$ cat config.mk
export PLATFORM = asap7
export DESIGN_NAME = cond_flag_ctrl
export DESIGN_NICKNAME = d
export VERILOG_FILES = /design/src/rtl/cond_flag_ctrl.sv
export SDC_FILE = /design/constraint.sdc
export NUM_CORES = 1
export LEC_CHECK = 0
export BUFFER_PORTS_ARGS = -buffer_cell BUFx2_ASAP7_75t_R
export CAP_MARGIN = 15
export CORE_UTILIZATION = 50
export CORNER = TC
export CTS_CLUSTER_DIAMETER = 5
export CTS_CLUSTER_SIZE = 10
export DETAILED_ROUTE_END_ITERATION = 8
export PLACE_DENSITY = 0.82
export SLEW_MARGIN = 5
export SYNTH_ARGS = -nofsm -noshare
export SYNTH_HDL_FRONTEND = slang
export SYNTH_SLANG_ARGS = --single-unit
$ cat constraint.sdc
# times in ps, capacitances in fF
create_clock -name clk -period 360 [get_ports clk]
set_clock_uncertainty 5 [all_clocks]
set_input_delay 54 -clock clk [delete_from_list [all_inputs] [get_ports clk]]
set_output_delay 54 -clock clk [all_outputs]
set_load 5 [all_outputs]
$ cat src/rtl/cond_flag_ctrl.sv
// cond_flag_ctrl
//   Conditional-execution sequencer for the ID stage. Holds the architectural
//   NZCV status register, tracks how many flag-setting instructions are still
//   in flight, stalls conditional instructions until their flags are known
//   (bypassing the EX result when it is the only outstanding writer), and
//   resolves each ID instruction to pass (execute) or fail (issue as NOP).
//
//   Ports
//     clk, rst_n      clock (rising edge), async active-low reset
//     id_valid        valid instruction in ID
//     id_cond         condition field (0 EQ .. 13 LE, 14 AL, 15 never)
//     id_s            ID instruction writes flags
//     freeze          pipeline freeze, ID does not advance
//     flush           taken branch, younger in-flight work is killed
//     ex_flags_valid  a counted flag writer completes in EX this cycle
//     ex_nzcv         flags from EX {N,Z,C,V}
//     stall           hold ID/IF
//     cond_pass       ID instruction issues and executes
//     cond_fail       ID instruction issues as NOP
//     sr_nzcv         status register {N,Z,C,V}
//     pending         outstanding flag writers
//     err             sticky: completion seen with nothing pending
//
//   state | meaning
//   RUN   | ID not stalled last cycle
//   HOLD  | ID stalled last cycle; debug stall counter runs
module cond_flag_ctrl #(
   parameter int CNT_W = 2
) (
   input  logic             clk,
   input  logic             rst_n,
   input  logic             id_valid,
   input  logic [3:0]       id_cond,
   input  logic             id_s,
   input  logic             freeze,
   input  logic             flush,
   input  logic             ex_flags_valid,
   input  logic [3:0]       ex_nzcv,
   output logic             stall,
   output logic             cond_pass,
   output logic             cond_fail,
   output logic [3:0]       sr_nzcv,
   output logic [CNT_W-1:0] pending,
   output logic             err
);

   typedef enum logic {RUN, HOLD} state_t;

   localparam logic [CNT_W-1:0] CNT_ONE = CNT_W'(1);
   localparam logic [CNT_W-1:0] CNT_MAX = '1;
   localparam int               DBG_W   = 8;

   state_t           state_q, state_d;
   logic [3:0]       sr_nzcv_q, sr_nzcv_d;
   logic [CNT_W-1:0] pending_q, pending_d;
   logic             err_q, err_d;
   logic [DBG_W-1:0] stall_left_q, stall_left_d;

   logic       pend_zero;
   logic       flags_ok;
   logic [3:0] flags_sel;
   logic       cond_true;
   logic       needs_flags;
   logic       stall_raw;
   logic       issue;
   logic       inc, dec;
   logic       n_f, z_f, c_f, v_f;

   assign pend_zero = (pending_q == '0);

   // Flags are known either from the SR (nothing in flight) or from the
   // single outstanding writer completing right now.
   assign flags_ok  = pend_zero || ((pending_q == CNT_ONE) && ex_flags_valid);
   assign flags_sel = pend_zero ? sr_nzcv_q : ex_nzcv;
   assign {n_f, z_f, c_f, v_f} = flags_sel;

   always_comb begin
      cond_true = 1'b0;
      case (id_cond)
         4'd0:    cond_true = z_f;
         4'd1:    cond_true = !z_f;
         4'd2:    cond_true = c_f;
         4'd3:    cond_true = !c_f;
         4'd4:    cond_true = n_f;
         4'd5:    cond_true = !n_f;
         4'd6:    cond_true = v_f;
         4'd7:    cond_true = !v_f;
         4'd8:    cond_true = c_f && !z_f;
         4'd9:    cond_true = !c_f || z_f;
         4'd10:   cond_true = (n_f == v_f);
         4'd11:   cond_true = (n_f != v_f);
         4'd12:   cond_true = !z_f && (n_f == v_f);
         4'd13:   cond_true = z_f || (n_f != v_f);
         4'd14:   cond_true = 1'b1;
         default: cond_true = 1'b0;
      endcase
   end

   assign needs_flags = (id_cond < 4'd14);

   // Second term: a new flag writer would overflow the counter unless a
   // completion frees a slot in the same cycle.
   assign stall_raw = id_valid &&
                      ((needs_flags && !flags_ok) ||
                       (id_s && (pending_q == CNT_MAX) && !ex_flags_valid));
   assign stall     = stall_raw && !flush;
   assign issue     = id_valid && !stall && !freeze && !flush;
   assign cond_pass = issue && cond_true;
   assign cond_fail = issue && !cond_true;

   assign inc = cond_pass && id_s;
   assign dec = ex_flags_valid && !pend_zero;

   always_comb begin
      pending_d = pending_q;
      if (flush) begin
         pending_d = '0;
      end else if (inc && !dec) begin
         pending_d = pending_q + CNT_ONE;
      end else if (dec && !inc) begin
         pending_d = pending_q - CNT_ONE;
      end
   end

   // The EX writer is older than any branch, so SR updates even on flush.
   assign sr_nzcv_d = ex_flags_valid ? ex_nzcv : sr_nzcv_q;
   assign err_d     = err_q || (ex_flags_valid && pend_zero);

   always_comb begin
      state_d = state_q;
      case (state_q)
         RUN:     if (stall)  state_d = HOLD;
         HOLD:    if (!stall) state_d = RUN;
         default: state_d = RUN;
      endcase
   end

   // Debug stall counter: down-counter from all-ones, saturating at zero.
   always_comb begin
      stall_left_d = stall_left_q;
      if ((state_q == HOLD) && (stall_left_q != '0)) begin
         stall_left_d = stall_left_q - DBG_W'(1);
      end
   end

   always_ff @(posedge clk or negedge rst_n) begin
      if (!rst_n) begin
         state_q      <= RUN;
         sr_nzcv_q    <= '0;
         pending_q    <= '0;
         err_q        <= 1'b0;
         stall_left_q <= '1;
      end else begin
         state_q      <= state_d;
         sr_nzcv_q    <= sr_nzcv_d;
         pending_q    <= pending_d;
         err_q        <= err_d;
         stall_left_q <= stall_left_d;
      end
   end

   assign sr_nzcv = sr_nzcv_q;
   assign pending = pending_q;
   assign err     = err_q;

endmodule

==> impl_metrics.toml, run 1 <==
[power_and_ir_drop]
p_total_mw = 0.0703
p_leak_nw = 11.9
combPwrFrac = 0.457
p_switching_mw = 0.0250
cellInternalPower_mw = 0.0453
seqPwrFrac = 0.272
powerDensity_nw_per_um2 = 4910
vdd_drop_max_v = 0.00108
clkPwrFrac = 0.271
swShare = 0.356

[drt]
vias = 915
post_drt_wl_per_cell_um = 1.23
first_pass_iters = 3
drt-vias-per-instance = 5.61
ant_nets = 0
drt_iter0_drc = 34
drc = 0
wl_um = 200

[clock_tree]
cts_num_sinks = 7
clkSlewWorstSetupHoldPaths_ps = 14
cts-root-buf = "BUFx2"
ctsHtreeMaxLevel = 1
clk_latency_ps = 37
cts_hold_buffers = 0
ctsLongestPathBuffers = 2
cts_tree = "done"
cts_made_buffers = 3

[cells_and_area]
antenna_cells = 0
drive_above_1_share = 0.466
syn_to_final_growth_pct = 37.2
nNetsFinal = 147
fillers = 117

[logic_synthesis]
synthAdderAreaFrac = 0
synthSimpleGateAreaFrac = 0.300
synth_top_flop_cell = "DFFASRHQNx1"
synthesis.instances = 91
yosys_warnings = 1
ys_top_cells_by_area = "DFFASRHQNx1 (25%), AND2x2 (8.4%), AO21x1 (7.5%)"
yosys_register_bits = 7
synth_comb_area_leader = "simple AND/OR/NAND/NOR gates"
async_flop_share = 1.00
synth.most_common_cell = "INVx1"
synth_common_cells = "INVx1 (16), AND2x2 (10), AO21x1 (9)"
synth_xor_area_frac = 0.0475
synth_seq_area_share = 0.254
synth.cell_area_um2 = 10.4
avgSynthCellArea_um2 = 0.115
ys_types = 27
synth_top_area_share = 0.254
synth_compound_area_frac = 0.299
synth_top_area_cell = "DFFASRHQNx1"

[worst_setup_path]
end_kind = "primary output"
cpPeakStageDelay_ps = 69
crit_arrival_ps = 322
cp.required_ps = 301
path_max_fanout = 6
critPathLaunchType = "flip-flop"
crit_slowest_cell = "DFFASRHQNx1"
crit_type = "flip-flop to primary output"
path_cells = "AND2x4, OA211x2, AO21x1, AO221x1, AOI21x1, AND3x1, INVx1, AND2x2, BUFx6f"

[die]
die_w_um = 6.57
num_rows = 16
io_pins = 25
die_h_um = 6.57
core-area_um2 = 19.6
die_area_um2 = 43.2
start_util = 0.533

[min_path]
hold_path.class = "input port to asynchronous set/reset pin"

[place]
pre_cts_slack_ps = 7.28
port_buffers = 24
dp.final_hpwl_um = 165
gp_congestion = 0.497

[global_route]
grt_max_degree = 14
grt.busiest_layer = "M3"
use_m3 = 0.123
gr-usage-m2 = 0.121
grt_pass1_wl_um = 339
grt_use_m4 = 0.0139
grt_pass1_vias = 883
track_usage = 0.0604
grt_overflow_total = 0

[sta]
maxSlewHeadroom = 0.815
tightest_slew_ps = 59.3
maxSlewViolCount = 0
grt_setup_unrepaired = "true"
holdWs_ps = 6.51
timing.final.crit_share = 1.06
finalHoldViolCount = 0
min_period_ps = 381
setup_viol_count_final = 2
maxClockFrequency_ghz = 2.62
layout_setup_ws_ps = -21.0

[outcome]
violations = "setup timing"
status = "complete, but fails checks"

[flow_run]
drv_cap = 0
logic make-up after synthesis:
| kind of cell | count (synthesis) |
|---|---|
| flip-flops | 7 |
| XOR/XNOR | 3 |
| other | 1 |
| AO/OA/AOI/OAI | 27 |
| AND/OR/NAND/NOR | 34 |
| buffers and inverters | 19 |
power by group through the flow:
stage,Clock (mW),Sequential [mW],Combinational (mW)
after global placement,0,0.0195,0.0288
final,0.0190,0.0191,0.0322
after CTS,0.0192,0.0191,0.0316
after floorplan,0,0.0198,0.0210
after detailed placement,0,0.0196,0.0290
after global routing,0.0201,0.0192,0.0336
final cells by class:
type                    instances  area [µm²]  area share
repair buffers                 33        2.68       0.187
clock buffers                   4       0.292      0.0204
well taps                      32       0.933      0.0652
tie cells                       7       0.306      0.0214
multi-input cells              64        6.75       0.471
inverters                      16       0.700      0.0489
flip-flops and latches          7        2.65       0.185
worst max-delay path: cells and delay by family (launching register included):
family                 cells  cell delay (ps)
AND/OR/NAND/NOR            3               81
flip-flops                 1               69
buffers and inverters      2               28
AO/OA/AOI/OAI              4              107
worst paths after layout:
kind / start / to / slack, ps / cells past startpoint
setup / recovery: pending[0] / cond_pass / -21 / 9
hold / removal: rst_n / pending[1] / 7 / 1
setup reg to reg: pending[0] / pending[0] / 23 / 10
hold reg to reg: err / err / 64 / 2
max in group asynchronous: rst_n / sr_nzcv[3] / 330 / 1
min in group clk: ex_nzcv[2] / sr_nzcv[2] / 34 / 2
layout by cell type, fill, tap and decap left out, drive strengths merged:
cell type  instances
BUF               37
INV               16
AND2              11
AO21               9
NOR2               7
DFFASRHQN          7
TIEHI              7
NAND2              6
AND3               4
OA21               4
OA211              4
AOI21              3
XNOR2              2
OR4                2
OR3                2
AO221              2
OR2                1
OAI22              1
AO22               1
AOI211             1
NOR3               1
AO31               1
OAI21              1
XOR2               1
per-stage QoR:
step / instance area [µm²] / util / TNS, ps / std cells
detailed placement: 13.4 / 0.686 / 0 / 154
finish: 14.3 / 0.731 / -34.3 / 163
CTS: 14.2 / 0.726 / -36.4 / 162
floorplan: 10.7 / - / 0 / 97
global route: 14.3 / 0.731 / -52.0 / 163
global placement: 13.4 / 0.686 / 0 / 154
timing repair:
item | 4_1_cts | 5_1_grt
setup endpoints to repair | 2 | 2
pin swaps | 4 | 4
setup buffers | 4 | 1
resized for setup | 6 | 0
per-layer routing:
metal / part of all wire / wire (µm)
M7: 0 / 0
M6: 0 / 0
M5: 0.070 / 14
M4: 0.065 / 13
M3: 0.49 / 98
M2: 0.36 / 72
registers in the layout, summed over array words and instances, names as in the netlist:
name,cells
sr_nzcv,4
pending,2
err,1
Power figures use the tool's default switching activity.
==> inputs of run 2 (changes only) <==
Settings changed: CORE_UTILIZATION 50 to 45, PLACE_DENSITY 0.82 to 0.76.
==> run 2 against run 1 <==
The flow still finishes with violations (setup timing). Sequential share of layout area up 0.39 points. Clock power about the same. Via count fell by 5.4%. Die area up 7.7%. Clock-buffer cell count unchanged. Register-to-register slack improved by 28 ps. Critical path depth stayed put. Hold slack gained 0.37 ps. Combinational power down 6.8%. Critical path type unchanged. Critical endpoint unchanged. Largest cell class unchanged. Highest routed layer unchanged.
==> impl_metrics.toml, run 2 (synthesis gave the netlist of run 1 again) <==
[sta]
timing.final.crit_share = 1.07
setup_viol_count_final = 2
finalHoldViolCount = 0
maxClockFrequency_ghz = 2.60
min_period_ps = 384
layout_setup_ws_ps = -24.4
maxSlewHeadroom = 0.816
grt_setup_unrepaired = "true"
tightest_slew_ps = 58.9
maxSlewViolCount = 0

[global_route]
grt_overflow_total = 0
grt_pass1_vias = 885
track_usage = 0.0563
grt_max_degree = 14
grt_pass1_wl_um = 326

[cells_and_area]
final_cells = 161
drive_above_1_share = 0.449
nNetsFinal = 143
largest_reg_flops = 4
post-route-util = 0.643
antenna_cells = 0
syn_to_final_growth_pct = 34.4
most-common-layout-cells = "BUFx2 (26), INVx1 (16), AND2x2 (10)"
layout_commonest_cell = "BUFx2"

[drt]
drc = 0
route.m4.wl_um = 20
drt_iter0_drc = 11
ant_nets = 0
drt-vias-per-instance = 5.38
post_drt_wl_per_cell_um = 1.19
wl_m3_um = 88
wl_um = 192
m2_length_um = 67
first_pass_iters = 2
vias = 866

[clock_tree]
clkSlewWorstSetupHoldPaths_ps = 14
ctsLongestPathBuffers = 2
cts_made_buffers = 3
cts-root-buf = "BUFx2"
cts_num_sinks = 7
ctsHtreeMaxLevel = 1
cts_hold_buffers = 0
clk_latency_ps = 37
cts_tree = "done"

[place]
dp.final_hpwl_um = 173
port_buffers = 24
gp_congestion = 0.496
place_inst = 156

[outcome]
status = "complete, but fails checks"
violations = "setup timing"

[power_and_ir_drop]
p_total_mw = 0.0683
powerDensity_nw_per_um2 = 4870
vdd_drop_max_v = 0.00102
p_leak_nw = 11.4

[worst_setup_path]
crit_type = "flip-flop to primary output"
end_kind = "primary output"
path_max_fanout = 6
crit_arrival_ps = 325
cp.required_ps = 301
critPathLaunchType = "flip-flop"

[die]
die_area_um2 = 46.5
io_pins = 25
core-area_um2 = 21.8
die_w_um = 6.82
num_rows = 17
start_util = 0.479
die_h_um = 6.82

[min_path]
hold_path.class = "input port to asynchronous set/reset pin"

[flow_run]
drv_cap = 0
==> run 2: cell types whose count changed in the layout (fill, tap and decap cells not counted) <==
cell | before | now
BUFx3 | 9 | 5
==> run 2: metrics by stage <==
| step | area [µm²] | TNS (ps) | worst slack, ps | hold slack, ps |
|---|---|---|---|---|
| after floorplan | 10.7 | 0 | 24.8 | 27.8 |
| after global placement | 13.5 | 0 | 8.60 | 47.4 |
| after detailed placement | 13.5 | 0 | 7.98 | 47.8 |
| after CTS | 13.9 | -49.2 | -28.6 | 6.59 |
| after global routing | 14.0 | -58.9 | -33.8 | 5.98 |
| final | 14.0 | -41.0 | -24.4 | 6.87 |
==> run 2: area by class of cell <==
| type | instances | area (µm²) |
|---|---|---|
| fillers | 130 | 7.79 |
| flip-flops and latches | 7 | 2.65 |
| multi-input cells | 64 | 6.75 |
| clock buffers | 4 | 0.292 |
| inverters | 16 | 0.700 |
| well taps | 34 | 0.991 |
| tie cells | 7 | 0.306 |
| repair buffers | 29 | 2.33 |
==> run 2: worst max-delay path, cell delays in order, from the launching register on <==
cell and delay [ps]:
DFFASRHQNx1 70, AND2x4 32, OA211x2 35, AO21x1 25, AO221x1 31, AOI21x1 17, AND3x1 29, INVx1 8
AND2x2 21, BUFx6f 19
==> run 2: path summary, 6_finish.rpt <==
| kind | from | depth (start not counted) | end | slack [ps] |
|---|---|---|---|---|
| max | pending[0] | 9 | cond_pass | -24 |
| min reg2reg | err | 2 | err | 63 |
| min | rst_n | 1 | sr_nzcv[2] | 7 |
| min in group clk | ex_nzcv[2] | 2 | sr_nzcv[2] | 35 |
| max reg2reg | pending[0] | 8 | pending[1] | 51 |
| max in group asynchronous | rst_n | 1 | sr_nzcv[1] | 330 |
==> run 2: per-layer routing <==
metal  share of wire  vias to the layer above  track usage
M1                 -                      366            -
M2              0.35                      436        0.104
M3              0.46                       46        0.116
M4              0.10                       18       0.0229
M5             0.089                        0       0.0341
M6                 0                        0            0
M7                 0                        -            0
==> run 2: timing repair <==
item | 4_1_cts | 5_1_grt
setup buffers | 0 | 1
gates resized for setup | 6 | 0
setup endpoints to repair | 2 | 2
pin swaps | 4 | 4
==> run 2: where the power goes <==
| part | switching, mW | leakage (nW) | internal [mW] | total (mW) |
|---|---|---|---|---|
| clock | 0.00790 | 0.273 | 0.0111 | 0.0190 |
| combinational | 0.0155 | 9.92 | 0.0145 | 0.0300 |
| sequential | 0.00104 | 1.18 | 0.0182 | 0.0192 |
==> inputs of run 3 (changes only) <==
Settings changed: GPL_TIMING_DRIVEN set to 0.
==> run 3 against run 2 <==
The flow still finishes with violations (setup timing). Total power rose by 2.1%. Via count rose by 0.92%. Sequential cell count did not move. Register-to-register slack got worse by 36 ps. Hold slack got worse by 1.1 ps. Worst setup slack got worse by 7.9 ps. Combinational power rose by 4%. Design area rose by 2.8%. Core utilization rose by 1.8 points. Die area did not move. Critical endpoint unchanged. Largest cell class unchanged. Highest routed layer unchanged.
==> impl_metrics.toml, run 3 (synthesis gave the netlist of run 1 again) <==
[die]
die_h_um = 6.82
core-area_um2 = 21.8
io_pins = 25
die_area_um2 = 46.5
num_rows = 17
start_util = 0.479
die_w_um = 6.82

[worst_setup_path]
rr_endpoint = "pending[0]"
r2r_cells = 10
crit_type = "flip-flop to primary output"
end_kind = "primary output"
cp.required_ps = 301
critPathLaunchType = "flip-flop"
path_max_fanout = 6
timing.rr.start = "pending[0]"
crit_arrival_ps = 333
r2r_slack_ps = 15

[sta]
maxSlewHeadroom = 0.842
finalHoldViolCount = 0
maxClockFrequency_ghz = 2.55
grt_setup_unrepaired = "true"
maxSlewViolCount = 0
setup_viol_count_final = 2
timing.final.crit_share = 1.09
layout_setup_ws_ps = -32.3
tightest_slew_ps = 50.7
min_period_ps = 392

[cells_and_area]
layout_commonest_cell = "BUFx2"
post-route-util = 0.661
largest_reg_flops = 4
syn_to_final_growth_pct = 38.1
nNetsFinal = 147
drive_above_1_share = 0.466
multi_input_area_um2 = 6.75
register_area_um2 = 2.65
most-common-layout-cells = "BUFx2 (27), INVx1 (16), AND2x2 (10)"
antenna_cells = 0
fillers = 141

[global_route]
grt_overflow_total = 0
grt_pass1_vias = 868
grt_max_degree = 11
track_usage = 0.0571
grt_pass1_wl_um = 328

[drt]
vias = 874
post_drt_wl_per_cell_um = 1.18
first_pass_iters = 4
wl_um = 195
drt_iter0_drc = 30
drt-vias-per-instance = 5.30
ant_nets = 0
drc = 0

[place]
dp.final_hpwl_um = 166
port_buffers = 23
gp_congestion = 0.487

[clock_tree]
ctsHtreeMaxLevel = 1
clk_latency_ps = 37
cts_tree = "done"
ctsLongestPathBuffers = 2
cts-root-buf = "BUFx2"
cts_made_buffers = 3
clkSlewWorstSetupHoldPaths_ps = 14
cts_num_sinks = 7

[outcome]
status = "complete, but fails checks"
violations = "setup timing"

[power_and_ir_drop]
p_leak_nw = 12.2
powerDensity_nw_per_um2 = 4840
p_total_mw = 0.0697
vdd_drop_max_v = 0.00118

[min_path]
hold_path.class = "input port to asynchronous set/reset pin"

[flow_run]
drv_cap = 0
==> run 3: changes by cell type in the layout (fill, tap and decap cells not counted), sizes merged <==
| cell | change |
|---|---|
| BUF | +4 |
==> run 3: power breakdown <==
group	total [mW]	switching, mW	internal (mW)
Clock	0.0192	0.00801	0.0111
Combinational	0.0313	0.0158	0.0155
Sequential	0.0193	0.00110	0.0182
==> run 3: worst max path at each step <==
| stage | from | end | slack (ps) | cells past startpoint |
|---|---|---|---|---|
| after floorplan | pending[0] | cond_pass | 25 | 8 |
| after global placement | pending[0] | cond_pass | -1 | 9 |
| after detailed placement | pending[0] | cond_pass | -3 | 9 |
| after CTS | pending[0] | cond_pass | -31 | 9 |
| after global routing | pending[0] | cond_pass | -40 | 9 |
| final | pending[0] | cond_pass | -32 | 9 |
==> run 3: worst max-delay path, cell delays in order (launching register included) <==
cell	delay, ps
DFFASRHQNx1	75
AND2x4	34
OA211x2	35
AO21x1	26
AO221x1	31
AOI21x1	15
AND3x1	29
INVx1	9
AND2x2	21
BUFx6f	19
==> run 3: what timing repair did <==
item                                    CTS  global route
hold buffers                              0             0
endpoints found under the setup margin    2             2
setup buffers                             6             1
resized for setup                         6             0
pin swaps                                 4             4
==> run 3: cell type report <==
cell class / count / share of cell area
buffer: 3 / 0.0202
clock buffer: 4 / 0.0202
inverter: 16 / 0.0485
multi-input combinational: 64 / 0.468
sequential: 7 / 0.184
tap: 34 / 0.0688
tie: 7 / 0.0212
timing repair buffer: 30 / 0.169
==> run 3: metrics by stage <==
stage	hold WS, ps	setup TNS, ps	instances	setup slack [ps]	cell area, µm²
finish	5.74	-56.3	165	-32.3	14.4
global route	5.39	-71.3	165	-40.2	14.4
CTS	6.28	-53.8	164	-31.0	14.3
detailed placement	47.5	-3.26	154	-3.26	13.4
global placement	47.3	-0.955	154	-0.955	13.4
floorplan	27.8	0	97	24.8	10.7
==> run 3: metal layers <==
metal,wire [µm],GRT usage,share of wire
M7,0,0,0
M6,0,0,0
M5,14,0.0312,0.072
M4,19,0.0229,0.097
M3,95,0.122,0.49
M2,66,0.103,0.34
